### src/rtl/fxp_acc_pkg.sv
// +------------------------------------------------------------------------+
// | Package     : fxp_acc_pkg                                              |
// | Description : Shared types and width helper for the fixed-point        |
// |               stream accumulator.                                      |
// | Revision    : 1.0 - initial release                                    |
// +------------------------------------------------------------------------+
`default_nettype none

package fxp_acc_pkg;

    typedef enum logic [0:0] {
        IDLE  = 1'b0,
        ACCUM = 1'b1
    } state_e;

    typedef enum logic [0:0] {
        MODE_ADD = 1'b0,
        MODE_ACC = 1'b1
    } mode_e;

    function automatic int sum_w(input int int_w, input int frac_w, input int guard_w);
        return int_w + frac_w + guard_w;
    endfunction

endpackage

`default_nettype wire

### src/rtl/fxp_sat_add.sv
// +------------------------------------------------------------------------+
// | Module      : fxp_sat_add                                              |
// | Description : Combinational SUM_W-bit unsigned adder with carry out.   |
// |               FXP_ACC_SATURATE_EN clamps the sum to all-ones on carry; |
// |               otherwise the sum wraps modulo 2^SUM_W.                  |
// | Revision    : 1.0 - initial release                                    |
// +------------------------------------------------------------------------+
`default_nettype none

module fxp_sat_add #(
    parameter int SUM_W = 5
) (
    input  logic [SUM_W-1:0] a_i,
    input  logic [SUM_W-1:0] b_i,
    output logic [SUM_W-1:0] sum_o,
    output logic             carry_o
);

    logic [SUM_W:0] w_full;

    assign w_full  = {1'b0, a_i} + {1'b0, b_i};
    assign carry_o = w_full[SUM_W];

`ifdef FXP_ACC_SATURATE_EN
    // Addends are non-negative, so a clamped accumulator stays clamped.
    assign sum_o = w_full[SUM_W] ? {SUM_W{1'b1}} : w_full[SUM_W-1:0];
`else
    assign sum_o = w_full[SUM_W-1:0];
`endif

endmodule

`default_nettype wire

### src/rtl/fixed_point_stream_accumulator.sv
// +------------------------------------------------------------------------+
// | Module      : fixed_point_stream_accumulator                           |
// | Description : Unsigned fixed-point pairwise adder / packet accumulator |
// |               on a valid/ready stream with a registered result.        |
// |               Optional macro FXP_ACC_SATURATE_EN selects saturation.   |
// | Revision    : 1.0 - initial release                                    |
// +------------------------------------------------------------------------+
`default_nettype none

module fixed_point_stream_accumulator
    import fxp_acc_pkg::*;
#(
    parameter  int INT_W   = 2,
    parameter  int FRAC_W  = 2,
    parameter  int GUARD_W = 2,
    localparam int IN_W    = INT_W + FRAC_W,
    localparam int SUM_W   = sum_w(INT_W, FRAC_W, GUARD_W)
) (
    input  logic             clk,
    input  logic             rst_n,
    input  logic             in_valid,
    output logic             in_ready,
    input  logic [IN_W-1:0]  in_a,
    input  logic [IN_W-1:0]  in_b,
    input  logic             in_mode,
    input  logic             in_last,
    input  logic             acc_clr,
    output logic             out_valid,
    input  logic             out_ready,
    output logic [SUM_W-1:0] out_sum,
    output logic             out_ovf
);

    state_e             state_q, state_d;
    logic [SUM_W-1:0]   acc_q, acc_d;
    logic               sticky_q, sticky_d;
    logic               out_valid_q, out_valid_d;
    logic [SUM_W-1:0]   out_sum_q, out_sum_d;
    logic               out_ovf_q, out_ovf_d;

    logic               w_fire;
    logic               w_load;
    logic               w_res_ovf;
    logic [SUM_W-1:0]   w_pair;
    logic [SUM_W-1:0]   w_base;
    logic [SUM_W-1:0]   w_add_sum;
    logic               w_add_carry;

    assign in_ready = !acc_clr && (!out_valid_q || out_ready);
    assign w_fire   = in_valid && in_ready;

    // GUARD_W >= 1 guarantees a+b alone never carries out of SUM_W.
    assign w_pair = {{GUARD_W{1'b0}}, in_a} + {{GUARD_W{1'b0}}, in_b};
    assign w_base = (state_q == ACCUM) ? acc_q : '0;

    fxp_sat_add #(
        .SUM_W (SUM_W)
    ) u_add (
        .a_i     (w_base),
        .b_i     (w_pair),
        .sum_o   (w_add_sum),
        .carry_o (w_add_carry)
    );

    always_comb begin
        state_d   = state_q;
        acc_d     = acc_q;
        sticky_d  = sticky_q;
        w_load    = 1'b0;
        w_res_ovf = 1'b0;
        if (acc_clr) begin
            state_d  = IDLE;
            acc_d    = '0;
            sticky_d = 1'b0;
        end else if (w_fire) begin
            if (state_q == IDLE) begin
                if (mode_e'(in_mode) == MODE_ADD) begin
                    w_load = 1'b1;
                end else if (in_last) begin
                    w_load    = 1'b1;
                    w_res_ovf = w_add_carry;
                end else begin
                    acc_d    = w_add_sum;
                    sticky_d = w_add_carry;
                    state_d  = ACCUM;
                end
            end else begin
                if (in_last) begin
                    w_load    = 1'b1;
                    w_res_ovf = sticky_q | w_add_carry;
                    acc_d     = '0;
                    sticky_d  = 1'b0;
                    state_d   = IDLE;
                end else begin
                    acc_d    = w_add_sum;
                    sticky_d = sticky_q | w_add_carry;
                end
            end
        end
    end

    // A new result may load in the same cycle the old one is taken.
    always_comb begin
        out_valid_d = out_valid_q;
        out_sum_d   = out_sum_q;
        out_ovf_d   = out_ovf_q;
        if (w_load) begin
            out_valid_d = 1'b1;
            out_sum_d   = w_add_sum;
            out_ovf_d   = w_res_ovf;
        end else if (out_ready) begin
            out_valid_d = 1'b0;
        end
    end

    always_ff @(posedge clk or negedge rst_n) begin
        if (!rst_n) begin
            state_q     <= IDLE;
            acc_q       <= '0;
            sticky_q    <= 1'b0;
            out_valid_q <= 1'b0;
            out_sum_q   <= '0;
            out_ovf_q   <= 1'b0;
        end else begin
            state_q     <= state_d;
            acc_q       <= acc_d;
            sticky_q    <= sticky_d;
            out_valid_q <= out_valid_d;
            out_sum_q   <= out_sum_d;
            out_ovf_q   <= out_ovf_d;
        end
    end

    assign out_valid = out_valid_q;
    assign out_sum   = out_sum_q;
    assign out_ovf   = out_ovf_q;

endmodule

`default_nettype wire

### config.mk
export PLATFORM = asap7
export DESIGN_NAME = fixed_point_stream_accumulator
export DESIGN_NICKNAME = d
export VERILOG_FILES = /design/src/rtl/fxp_acc_pkg.sv /design/src/rtl/fxp_sat_add.sv /design/src/rtl/fixed_point_stream_accumulator.sv
export SDC_FILE = /design/constraint.sdc
export NUM_CORES = 1
export LEC_CHECK = 0
export BUFFER_PORTS_ARGS = -buffer_cell BUFx2_ASAP7_75t_R
export CAP_MARGIN = 30
export CORE_UTILIZATION = 61
export CORNER = WC
export DETAILED_ROUTE_END_ITERATION = 6
export HOLD_SLACK_MARGIN = 15.0
export PLACE_DENSITY = 0.87
export SLEW_MARGIN = 0
export SYNTH_ARGS = -nofsm -noshare
export SYNTH_HDL_FRONTEND = slang
export SYNTH_HIERARCHICAL = 1
export SYNTH_MINIMUM_KEEP_SIZE = 0
export SYNTH_SLANG_ARGS = --single-unit
### constraint.sdc
# times in ps, capacitances in fF
create_clock -name clk -period 760 [get_ports clk]
set_input_delay 76 -clock clk [delete_from_list [all_inputs] [get_ports clk]]
set_output_delay 76 -clock clk [all_outputs]
set_load 0.5 [all_outputs]
# == After elaboration in Yosys (flattened, before gate mapping) ==
# Index checks and enable logic that the tools add are counted.
# totals
register_bits,16
latchBits,0
mem_bits_rw,0
romBits,0
output_inout_bits,9
n_memories,0
# op_classes
n_addsub,2
mul,0
div,0
order_cmp,0
eq_ne,1
shifts,0
n_mux,31
bitwise_logic,1
reduce_logical,9
# op_table
operator,n
$mux W6,7
$mux W1,24
$add A6 B5 Y7,1
$add A4 B4 Y5,1
$reduce_bool A2 Y1,2
$ne A3 B1 Y1 const B,1
$reduce_and A3 Y1,1
$reduce_bool A3 Y1,1
$logic_and A1 B1 Y1,2
$logic_not A1 Y1,2
$logic_or A1 B1 Y1,1
$or A1 B1 Y1,1

# == Logic depth before layout (Yosys ltp) ==
# Gate-level depths: netlist of run 1.
# depth
word_depth,7
ltp_mapped,12

# == Hierarchy ==
# The synthesis of run 1 kept the hierarchy.
# by_module_without_submodules
mod,instances,cells_each,area_per_inst_um2,seq_area_each_um2
fixed_point_stream_accumulator,1,107,14.726,6.065
fxp_sat_add,1,27,3.616,0.000

# == Worst setup path after synthesis of run 1 ==
# OpenSTA, ideal clock, no wires.
# synth_path
path_type,input -> register
from,input in_a[0]
to,register sticky_q
setup_ps,38.5
arrival_time_ps,502.3
setup_slack_ps,219.2
cell_stages,12
path_buffers,0
path_cell_list,AND2x4 > FAx1 > INVx1 > FAx1 > INVx1 > MAJx2 > AO221x2 > AO22x2 > INVx1 > OA21x2 > OR4x1 > OAI21x1
# synth_between
elab_chain_cells,7
elab_cells_between_ends,9
classes_between,add/sub (2); mux (6); bitwise (1)
# synth_rtl
element,line,source
from (decl),fixed_point_stream_accumulator.sv:23,"input logic [IN_W-1:0] in_a,"
$add A4 B4 Y5 *,fixed_point_stream_accumulator.sv:53,"assign w_pair = {{GUARD_W{1'b0}}, in_a} + {{GUARD_W{1'b0}}, in_b};"
named net w_pair[1],fixed_point_stream_accumulator.sv:44,logic [SUM_W-1:0] w_pair;
$add A6 B5 Y7 *,fxp_sat_add.sv:21,"assign w_full = {1'b0, a_i} + {1'b0, b_i};"
named net w_add_carry,fixed_point_stream_accumulator.sv:47,logic w_add_carry;
$mux W1 / $or A1 B1 Y1 (equally long branches),"fixed_point_stream_accumulator.sv:79, fixed_point_stream_accumulator.sv:96",
"$mux W1, on equally long branches","fixed_point_stream_accumulator.sv:77, fixed_point_stream_accumulator.sv:88",
$mux W1 *,fixed_point_stream_accumulator.sv:76,if (state_q == IDLE) begin
$mux W1 *,fixed_point_stream_accumulator.sv:75,end else if (w_fire) begin
$mux W1 *,fixed_point_stream_accumulator.sv:71,if (acc_clr) begin
to (signal assigned),fixed_point_stream_accumulator.sv:127,sticky_q <= sticky_d;
to (decl),fixed_point_stream_accumulator.sv:36,"logic sticky_q, sticky_d;"
# Mark *: on every way through the listed nets, which the timed path passes. The rest lies on a longest branch. The select of a mux whose other input is x is not followed.
# A chain may end at the register's enable or synchronous reset.

# == Worst setup path after layout of run 1 ==
# layout_path
from,register state_q
to,"register out_ovf_q, in the netlist out_ovf"
# layout_between
elab_chain_cells,7
elab_cells_between_ends,12
classes_between,add/sub (1); mux (10); bitwise (1)
# layout_rtl
element,line,source
from (decl),fixed_point_stream_accumulator.sv:34,"state_e state_q, state_d;"
from (signal assigned),fixed_point_stream_accumulator.sv:125,state_q <= state_d;
$mux W6 *,fixed_point_stream_accumulator.sv:54,assign w_base = (state_q == ACCUM) ? acc_q : '0;
named net w_base[0],fixed_point_stream_accumulator.sv:45,logic [SUM_W-1:0] w_base;
$add A6 B5 Y7 *,fxp_sat_add.sv:21,
named net w_add_carry,fixed_point_stream_accumulator.sv:47,
$mux W1 / $or A1 B1 Y1 (equally long branches),"fixed_point_stream_accumulator.sv:79, fixed_point_stream_accumulator.sv:90",
"$mux W1, on equally long branches","fixed_point_stream_accumulator.sv:77, fixed_point_stream_accumulator.sv:88",
$mux W1 *,fixed_point_stream_accumulator.sv:76,
$mux W1 *,fixed_point_stream_accumulator.sv:75,
$mux W1 *,fixed_point_stream_accumulator.sv:71,
to (signal assigned),fixed_point_stream_accumulator.sv:130,out_ovf_q <= out_ovf_d;
to (decl),fixed_point_stream_accumulator.sv:39,"logic out_ovf_q, out_ovf_d;"
# Mark *: on every way through the listed nets, which the timed path passes. The rest lies on a longest branch.

==> results_dict.tcl, run 1 <==
set metrics [dict create \
    outcome "complete, no violations" \
    gr-usage-all-layers 0.06786 \
    dp_hpwl_um 245.6 \
    rsz0062_at_grt "no" \
    place_congestion 0.5021 \
    synth_top_cell_by_area "DFFASRHQNx1" \
    clock_sinks 16 \
    finish.utilization 0.7465 \
    cp_slowest_cell "DFFASRHQNx1" \
    placed_cells 212 \
    clkSlewWorstSetupHoldPaths_ps 41 \
    ys.flop_type "DFFASRHQNx1" \
    syn_area_sq_um 18.34 \
    yosysMostFrequentCell "INVx1" \
    final_antenna_net_count 0 \
    grt_pass1_vias 1256 \
    clkLatencyLatePin_ps 64 \
    drc_errors 0 \
    setup_ws_ps 148.9 \
    io-pin-count 24 \
    path_buf_inv 2 \
    syn_area_per_cell_sq_um 0.1369 \
    hold_viol 0 \
    finalSetupViolCount 0 \
    overflow 0 \
    clockBufferDepth 2 \
    cts_tree "built" \
    syn2layout_area_growth_pct 19.87 \
    diodes 0 \
    synth_seq_area_share 0.3307 \
    start_util 0.6228 \
    num_vias 1222 \
    async_flop_share 1.000 \
    worst_ir_drop_vdd_mv 1.500 \
    wirelength_um 288 \
    fp.coreArea_sq_um 29.45 \
    portBuffers 23 \
    critPathRequiredTime_ps 825 \
    layoutNonFillerInstCount 216 \
    dp_slack_ps 150.7 \
    die_width_um 7.483 \
    path_common_cell "INVx1" \
    synth.area.top_cells "DFFASRHQNx1, XNOR2x2, INVx1" \
    h-tree-depth 1 \
    cp.arrival_ps 676 \
    crit_chain "NOR2x1, AND2x2, FAx1, INVx1, MAJx2, AO221x2, AO22x2, INVx1, AOI21x1, OA211x2, AO21x1" \
    criticalPathCategory "register to register" \
    nFillCells 131 \
    slew_violations 0 \
    slew_headroom 0.4462 \
    synth_top_area_share 0.3307 \
    post_cts_resized 0 \
    grt_max_degree 17 \
    dieArea_sq_um 56.00 \
    post-route-period-util 0.8040 \
    die_h_um 7.483 \
    clockRootBuffer "BUFx2" \
    wl_per_cell_um 1.333 \
    fmax_ghz 1.636 \
    finalSetupTns_ps 0 \
    hp-class "input port to async pin" \
    cp_max_fo 12 \
    drt-initial-drc-count 10 \
    worstMarginPinSlew_ps 177.2 \
    cp_slowest_stage_delay_ps 166 \
    cts_made_buffers 3 \
    ys_types 31 \
    p_leak_nw 221.5 \
    period_needed_ps 611.1 \
    finalClockSkew_ps 5.087 \
    rows 20 \
    ys.warnings.count 33 \
    drive_above_1_share 0.4034 \
    critPathTopFamily "compound AO/OA/AOI/OAI gates" \
    grt_pass1_wl_um 502 \
    synthTopCellsByCount "INVx1, DFFASRHQNx1, AO21x1" \
    startpoint_type "register" \
    vias_per_cell 5.657 \
    synth_seq_cells 16 \
    cap_violations 0 \
    synthCells 134 \
    firstDrtPassIters 2 \
    fin_nets 195 \
    cp-end-kind "register" \
    powerDensity_nw_per_um2 2201 \
]
-- routing by layer --
layer	vias up	GRT usage	wire, um
M3	57	0.1419	145
M7	-	0	0
M1	504	-	-
M5	0	0.04519	21
M4	21	0.01813	25
M6	0	0	0
M2	640	0.1272	96
-- logic make-up (layout without fill, tap and decap cells) --
family,Yosys count,in the layout,synth area share
AO/OA/AOI/OAI,31,31,0.1900
flip-flops,16,16,0.3307
buffers and inverters,24,49,0.06518
AND/OR/NAND/NOR,39,39,0.2210
XOR/XNOR,14,14,0.1232
adder cells (fa/ha/maj),8,8,0.06518
other,2,19,0.004769
-- worst paths after layout --
| kind | startpoint | endpoint | slack, ps | depth (start not counted) |
|---|---|---|---|---|
| max | state_q | out_ovf | 149 | 11 |
| min | rst_n | out_ovf | 37 | 2 |
| max reg2reg | state_q | out_ovf | 149 | 11 |
| min reg2reg | out_ovf | out_ovf | 101 | 2 |
| max in group asynchronous | rst_n | acc_q[0] | 690 | 2 |
| min in group clk | out_ready | out_valid | 52 | 3 |
-- cell type report --
| class | count | area (sq um) | area share |
|---|---|---|---|
| clock buffers | 3 | 0.2187 | 0.009947 |
| inverters | 22 | 0.9623 | 0.04377 |
| multi-input cells | 92 | 10.99 | 0.5000 |
| flip-flops and latches | 16 | 6.065 | 0.2759 |
| well taps | 40 | 1.166 | 0.05305 |
| tie cells | 19 | 0.8311 | 0.03780 |
| repair buffers | 24 | 1.750 | 0.07958 |
-- through the flow --
stage | total power, mW | area [sq um] | hold slack, ps
after CTS | 0.04893 | 21.99 | 36.23
after global placement | 0.03974 | 21.70 | 95.22
after global routing | 0.05079 | 21.99 | 35.78
after detailed placement | 0.03993 | 21.70 | 96.07
final | 0.04840 | 21.99 | 37.34
after floorplan | 0.03468 | 19.09 | 47.75
-- power by group --
group,switching (mW),internal (mW),leakage [nW]
clock,0.00566,0.00318,2.83
combinational,0.0100,0.0107,186
sequential,0.00151,0.0171,32.7
total,0.0172,0.0310,221
-- flip-flops by register name, summed over array words and instances (netlist names) --
name,flops
acc_q,6
out_sum,6
out_ovf,1
out_valid,1
state_q,1
sticky_q,1
-- layout by cell type (no fill, tap or decap), types with 6 or more instances in the layout --
master	count
BUFx2	27
NOR2x1	8
INVx1	22
XNOR2x2	8
AND3x1	6
AO21x1	10
DFFASRHQNx1	16
MAJx2	6
OR4x1	7
TIEHIx1	16
OAI21x1	7
-- repair_timing --
| action | 4_1_cts | 5_1_grt |
|---|---|---|
| hold buffers | 1 | 0 |
| endpoints found under the hold margin | 16 | 0 |
| setup buffers | 0 | 0 |
Power figures use the tool's default switching activity.
==> run 2, diff against run 1 <==
ABC_AREA = 1   (was default)
CORE_UTILIZATION = 58   (was 61)
PLACE_DENSITY = 0.82   (was 0.87)
clock period = 570 ps   (was 760 ps; I/O delays follow)
==> results_dict.tcl, run 2 <==
set metrics [dict create \
    place_congestion 0.4764 \
    finalClockSkew_ps 4.866 \
    outcome "complete, no violations" \
    nFillCells 186 \
    fmax_ghz 1.976 \
    placed_cell_area_sq_um 25.44 \
    crit_chain "NOR2x1, NAND2x1, INVx1, FAx1, INVx1, NAND2x1, AO21x1, XNOR2x1, AND2x2, NAND3x1, NAND2x2" \
    wl_per_cell_um 1.355 \
    cap_violations 0 \
    cp-end-kind "register" \
    register_area_sq_um 6.065 \
    holdWs_ps 17.52 \
    rsz0062_at_grt "no" \
    power_uw 77.73 \
    diodes 0 \
    clock_sinks 16 \
    gr-usage-all-layers 0.07140 \
    synth_top_cell_by_area "DFFASRHQNx1" \
    hold_viol 0 \
    die_width_um 8.165 \
    dp_hpwl_um 304.5 \
    final_antenna_net_count 0 \
    cts_setup_buffers 0 \
    syn_area_sq_um 22.05 \
    firstDrtPassIters 2 \
    critPathRequiredTime_ps 607 \
    hp-class "input port to async pin" \
    clkLatencyLatePin_ps 64 \
    layoutNonFillerInstCount 256 \
    period_needed_ps 506.1 \
    clockBufferDepth 2 \
    synth_seq_area_share 0.2751 \
    grt_pass1_wl_um 623 \
    slew_violations 0 \
    fin_nets 231 \
    ys.flop_type "DFFASRHQNx1" \
    final_common_cell "BUFx2" \
    clockRootBuffer "BUFx2" \
    final_cell_mix "BUFx2, NAND2x1, INVx1" \
    synthTopCellsByCount "NAND2x1, INVx1, NOR2x1" \
    synth_top_area_share 0.2751 \
    ys.warnings.count 33 \
    h-tree-depth 1 \
    num_vias 1447 \
    criticalPathCategory "register to register" \
    cp_max_fo 4 \
    drt-initial-drc-count 18 \
    syn_area_per_cell_sq_um 0.1297 \
    powerDensity_nw_per_um2 3020 \
    wl_m3_um 186 \
    finalSetupViolCount 0 \
    post-route-period-util 0.8879 \
    placed_cells 252 \
    vias_per_cell 5.652 \
    fin_area_sq_um 25.73 \
    dp_slack_ps 20.91 \
    wirelength_um 347 \
    die_h_um 8.165 \
    startpoint_type "register" \
    p_leak_nw 228.3 \
    finalSetupTns_ps 0 \
    slew_headroom 0.4598 \
    rows 22 \
    cp_slowest_stage_delay_ps 118 \
    portBuffers 23 \
    multiInputGateArea_sq_um 14.35 \
    dieArea_sq_um 66.67 \
    grt_max_degree 18 \
    clkSlewWorstSetupHoldPaths_ps 43 \
    path_buf_inv 2 \
    synth.area.top_cells "DFFASRHQNx1, NAND2x1, NAND3x1" \
    syn2layout_area_growth_pct 16.73 \
    cts_tree "built" \
    yosysMostFrequentCell "NAND2x1" \
    worst_ir_drop_vdd_mv 1.042 \
    cp.arrival_ps 543 \
    synthCells 170 \
    io-pin-count 24 \
    start_util 0.6082 \
    drc_errors 0 \
    fp.coreArea_sq_um 36.25 \
    cts_made_buffers 3 \
    cp_slowest_cell "DFFASRHQNx1" \
    ys_types 28 \
    worstMarginPinSlew_ps 172.9 \
    dr_wl_m4_um 27 \
    drive_above_1_share 0.2972 \
    synth_seq_cells 16 \
    setup_ws_ps 63.92 \
    async_flop_share 1.000 \
    overflow 0 \
    wl_m2_um 115 \
    grt_pass1_vias 1479 \
    finish.utilization 0.7100 \
    critPathTopFamily "simple AND/OR/NAND/NOR gates" \
]
-- run 2: final cells by class --
cell class	instances	area share
repair buffers	25	0.07082
flip-flops and latches	16	0.2357
clock buffers	3	0.008499
tie cells	18	0.03059
well taps	44	0.04986
inverters	25	0.04703
multi-input cells	125	0.5575
-- run 2: path summary, 6_finish.rpt --
check / slack [ps] / to / cells past startpoint / start
hold / removal: 18 / out_sum[3] / 2 / rst_n
max in group asynchronous: 519 / acc_q[0] / 2 / rst_n
min in group clk: 31 / sticky_q / 4 / in_valid
setup / recovery: 64 / acc_q[4] / 11 / state_q
hold reg to reg: 93 / out_sum[2] / 3 / out_sum[2]
setup reg to reg: 64 / acc_q[4] / 11 / state_q
-- run 2: cell families (layout without fill, tap and decap cells) --
kind of cell,count (synthesis),in the layout,share of synthesized area
flip-flops,16,16,0.2751
other,2,18,0.003968
XOR/XNOR,13,13,0.09788
AND/OR/NAND/NOR,79,79,0.3803
adder cells (fa/ha/maj),3,3,0.02447
buffers and inverters,27,53,0.07011
AO/OA/AOI/OAI,30,30,0.1481
-- run 2: metal layers --
| metal | GRT usage | part of all wire |
|---|---|---|
| M7 | 0 | 0 |
| M6 | 0 | 0 |
| M5 | 0.03054 | 0.052 |
| M4 | 0.01796 | 0.078 |
| M3 | 0.1549 | 0.54 |
| M2 | 0.1442 | 0.33 |
-- run 2: what timing repair did --
| item | CTS | global route |
|---|---|---|
| hold buffers | 1 | 0 |
| setup endpoints to repair | 0 | 0 |
| endpoints found under the hold margin | 16 | 0 |
| resized for setup | 0 | 0 |
-- run 2: worst register-to-register path, delay by kind of cell (launching register included) --
kind / cells / stage delay [ps]
adders and majority gates: 1 / 35
buffers and inverters: 2 / 56
and+or+nand+nor: 6 / 185
AOI/OAI and AO/OA: 1 / 42
DFF: 1 / 118
xor gates and xnor gates: 1 / 43
-- run 2: where the power goes --
group	total, mW	internal, mW	switching [mW]	leakage (nW)
clock network	0.0123	0.00425	0.00800	2.83
registers	0.0261	0.0242	0.00186	33.1
logic	0.0394	0.0164	0.0228	192
total	0.0777	0.0449	0.0326	228
==> run 3, diff against run 2 <==
CORE_UTILIZATION = 45   (was 58)
PLACE_DENSITY = 0.79   (was 0.82)
==> results_dict.tcl, run 3 (synthesis results as in run 2) <==
set metrics [dict create \
    outcome "complete, no violations" \
    period_needed_ps 502.4 \
    drt-initial-drc-count 32 \
    grt_max_degree 18 \
    clockBufferDepth 2 \
    portBuffers 23 \
    p_comb_frac 0.472 \
    cts_made_buffers 3 \
    die_width_um 8.999 \
    final_common_cell "BUFx2" \
    syn2layout_area_growth_pct 18.32 \
    num_vias 1415 \
    criticalPathCategory "register to register" \
    pwr-share-clk 0.212 \
    cap_violations 0 \
    p_switching_uw 32.81 \
    slew_violations 0 \
    fp.coreArea_sq_um 47.02 \
    rsz0062_at_grt "no" \
    final_antenna_net_count 0 \
    h-tree-depth 1 \
    clockRootBuffer "BUFx2" \
    diodes 0 \
    dieArea_sq_um 80.98 \
    io-pin-count 24 \
    finalSetupTns_ps 0 \
    worstMarginPinSlew_ps 174.5 \
    wirelength_um 322 \
    grt_pass1_wl_um 576 \
    fin_nets 231 \
    p_leak_nw 231.6 \
    hold_viol 0 \
    post-route-period-util 0.8814 \
    swShare 0.3978 \
    final_cell_mix "BUFx2, NAND2x1, INVx1" \
    cts_tree "built" \
    internal-power_uw 49.44 \
    die_h_um 8.999 \
    cp.arrival_ps 544 \
    fmax_ghz 1.990 \
    cts_hold_buf 1 \
    slew_headroom 0.4546 \
    pwr-share-seq 0.316 \
    rows 25 \
    place_congestion 0.4880 \
    start_util 0.4688 \
    startpoint_type "register" \
    finalSetupViolCount 0 \
    vias_per_cell 5.380 \
    drive_above_1_share 0.3005 \
    cp-end-kind "register" \
    gr-usage-all-layers 0.05658 \
    grt_pass1_vias 1436 \
    overflow 0 \
    clkSlewWorstSetupHoldPaths_ps 47 \
    wl_per_cell_um 1.224 \
    cts_setup_buffers 0 \
    hp-class "input port to async pin" \
    finalClockSkew_ps 5.617 \
    dp_hpwl_um 276.3 \
    drc_errors 0 \
    cp_max_fo 9 \
    setup_ws_ps 67.58 \
    post_cts_resized 0 \
    powerDensity_nw_per_um2 3162 \
    critPathRequiredTime_ps 612 \
    firstDrtPassIters 2 \
    worst_ir_drop_vdd_mv 0.9125 \
    clkLatencyLatePin_ps 66 \
    clock_sinks 16 \
    dp_slack_ps 26.71 \
]
run 3: critical path, stage by stage (launching register included):
cell	delay [ps]
DFFASRHQNx1	120
BUFx2	68
NOR2x1	41
XOR2x1	48
NAND2x1	17
AO21x1	44
OAI21x1	34
NOR2x1	32
NOR2x1	22
OAI21x1	22
NAND2x2	28
run 3: power groups by stage:
stage / Clock, mW / Sequential (mW) / Combinational (mW)
2_1_floorplan: 0 / 0.0264 / 0.0316
3_3_place_gp: 0 / 0.0266 / 0.0390
3_5_place_dp: 0 / 0.0267 / 0.0392
4_1_cts: 0.0176 / 0.0261 / 0.0394
5_1_grt: 0.0184 / 0.0262 / 0.0413
6_report: 0.0175 / 0.0261 / 0.0389
run 3: routing by layer:
layer	vias up	routed length (um)	global-route usage
M2	763	120	0.1185
M3	51	159	0.1144
M1	582	-	-
M6	0	0	0
M7	-	0	0
M4	19	22	0.01626
M5	0	19	0.02692
run 3: layout make-up:
cell class,count,area [sq um]
well taps,50,1.458
inverters,25,1.210
repair buffers,25,1.823
multi-input cells,125,14.35
tie cells,18,0.7873
clock buffers,4,0.3937
fillers,259,20.94
flip-flops and latches,16,6.065
run 3: worst paths after layout:
check | cells past startpoint | start | to | slack [ps]
max reg2reg | 10 | state_q | out_ovf | 68
max | 10 | state_q | out_ovf | 68
min | 2 | rst_n | out_sum[0] | 18
min in group clk | 4 | in_valid | sticky_q | 29
max in group asynchronous | 2 | rst_n | acc_q[5] | 517
min reg2reg | 3 | out_sum[1] | out_sum[1] | 93
run 3: stage by stage:
step | instances | util | instance area (sq um) | hold slack, ps | total power, mW
after floorplan | 186 | - | 22.74 | 28.75 | 0.05794
after global placement | 258 | 0.5448 | 25.62 | 78.45 | 0.06563
after detailed placement | 258 | 0.5448 | 25.62 | 79.90 | 0.06593
after CTS | 263 | 0.5547 | 26.08 | 18.39 | 0.08313
after global routing | 263 | 0.5547 | 26.08 | 17.69 | 0.08598
final | 263 | 0.5547 | 26.08 | 18.42 | 0.08249
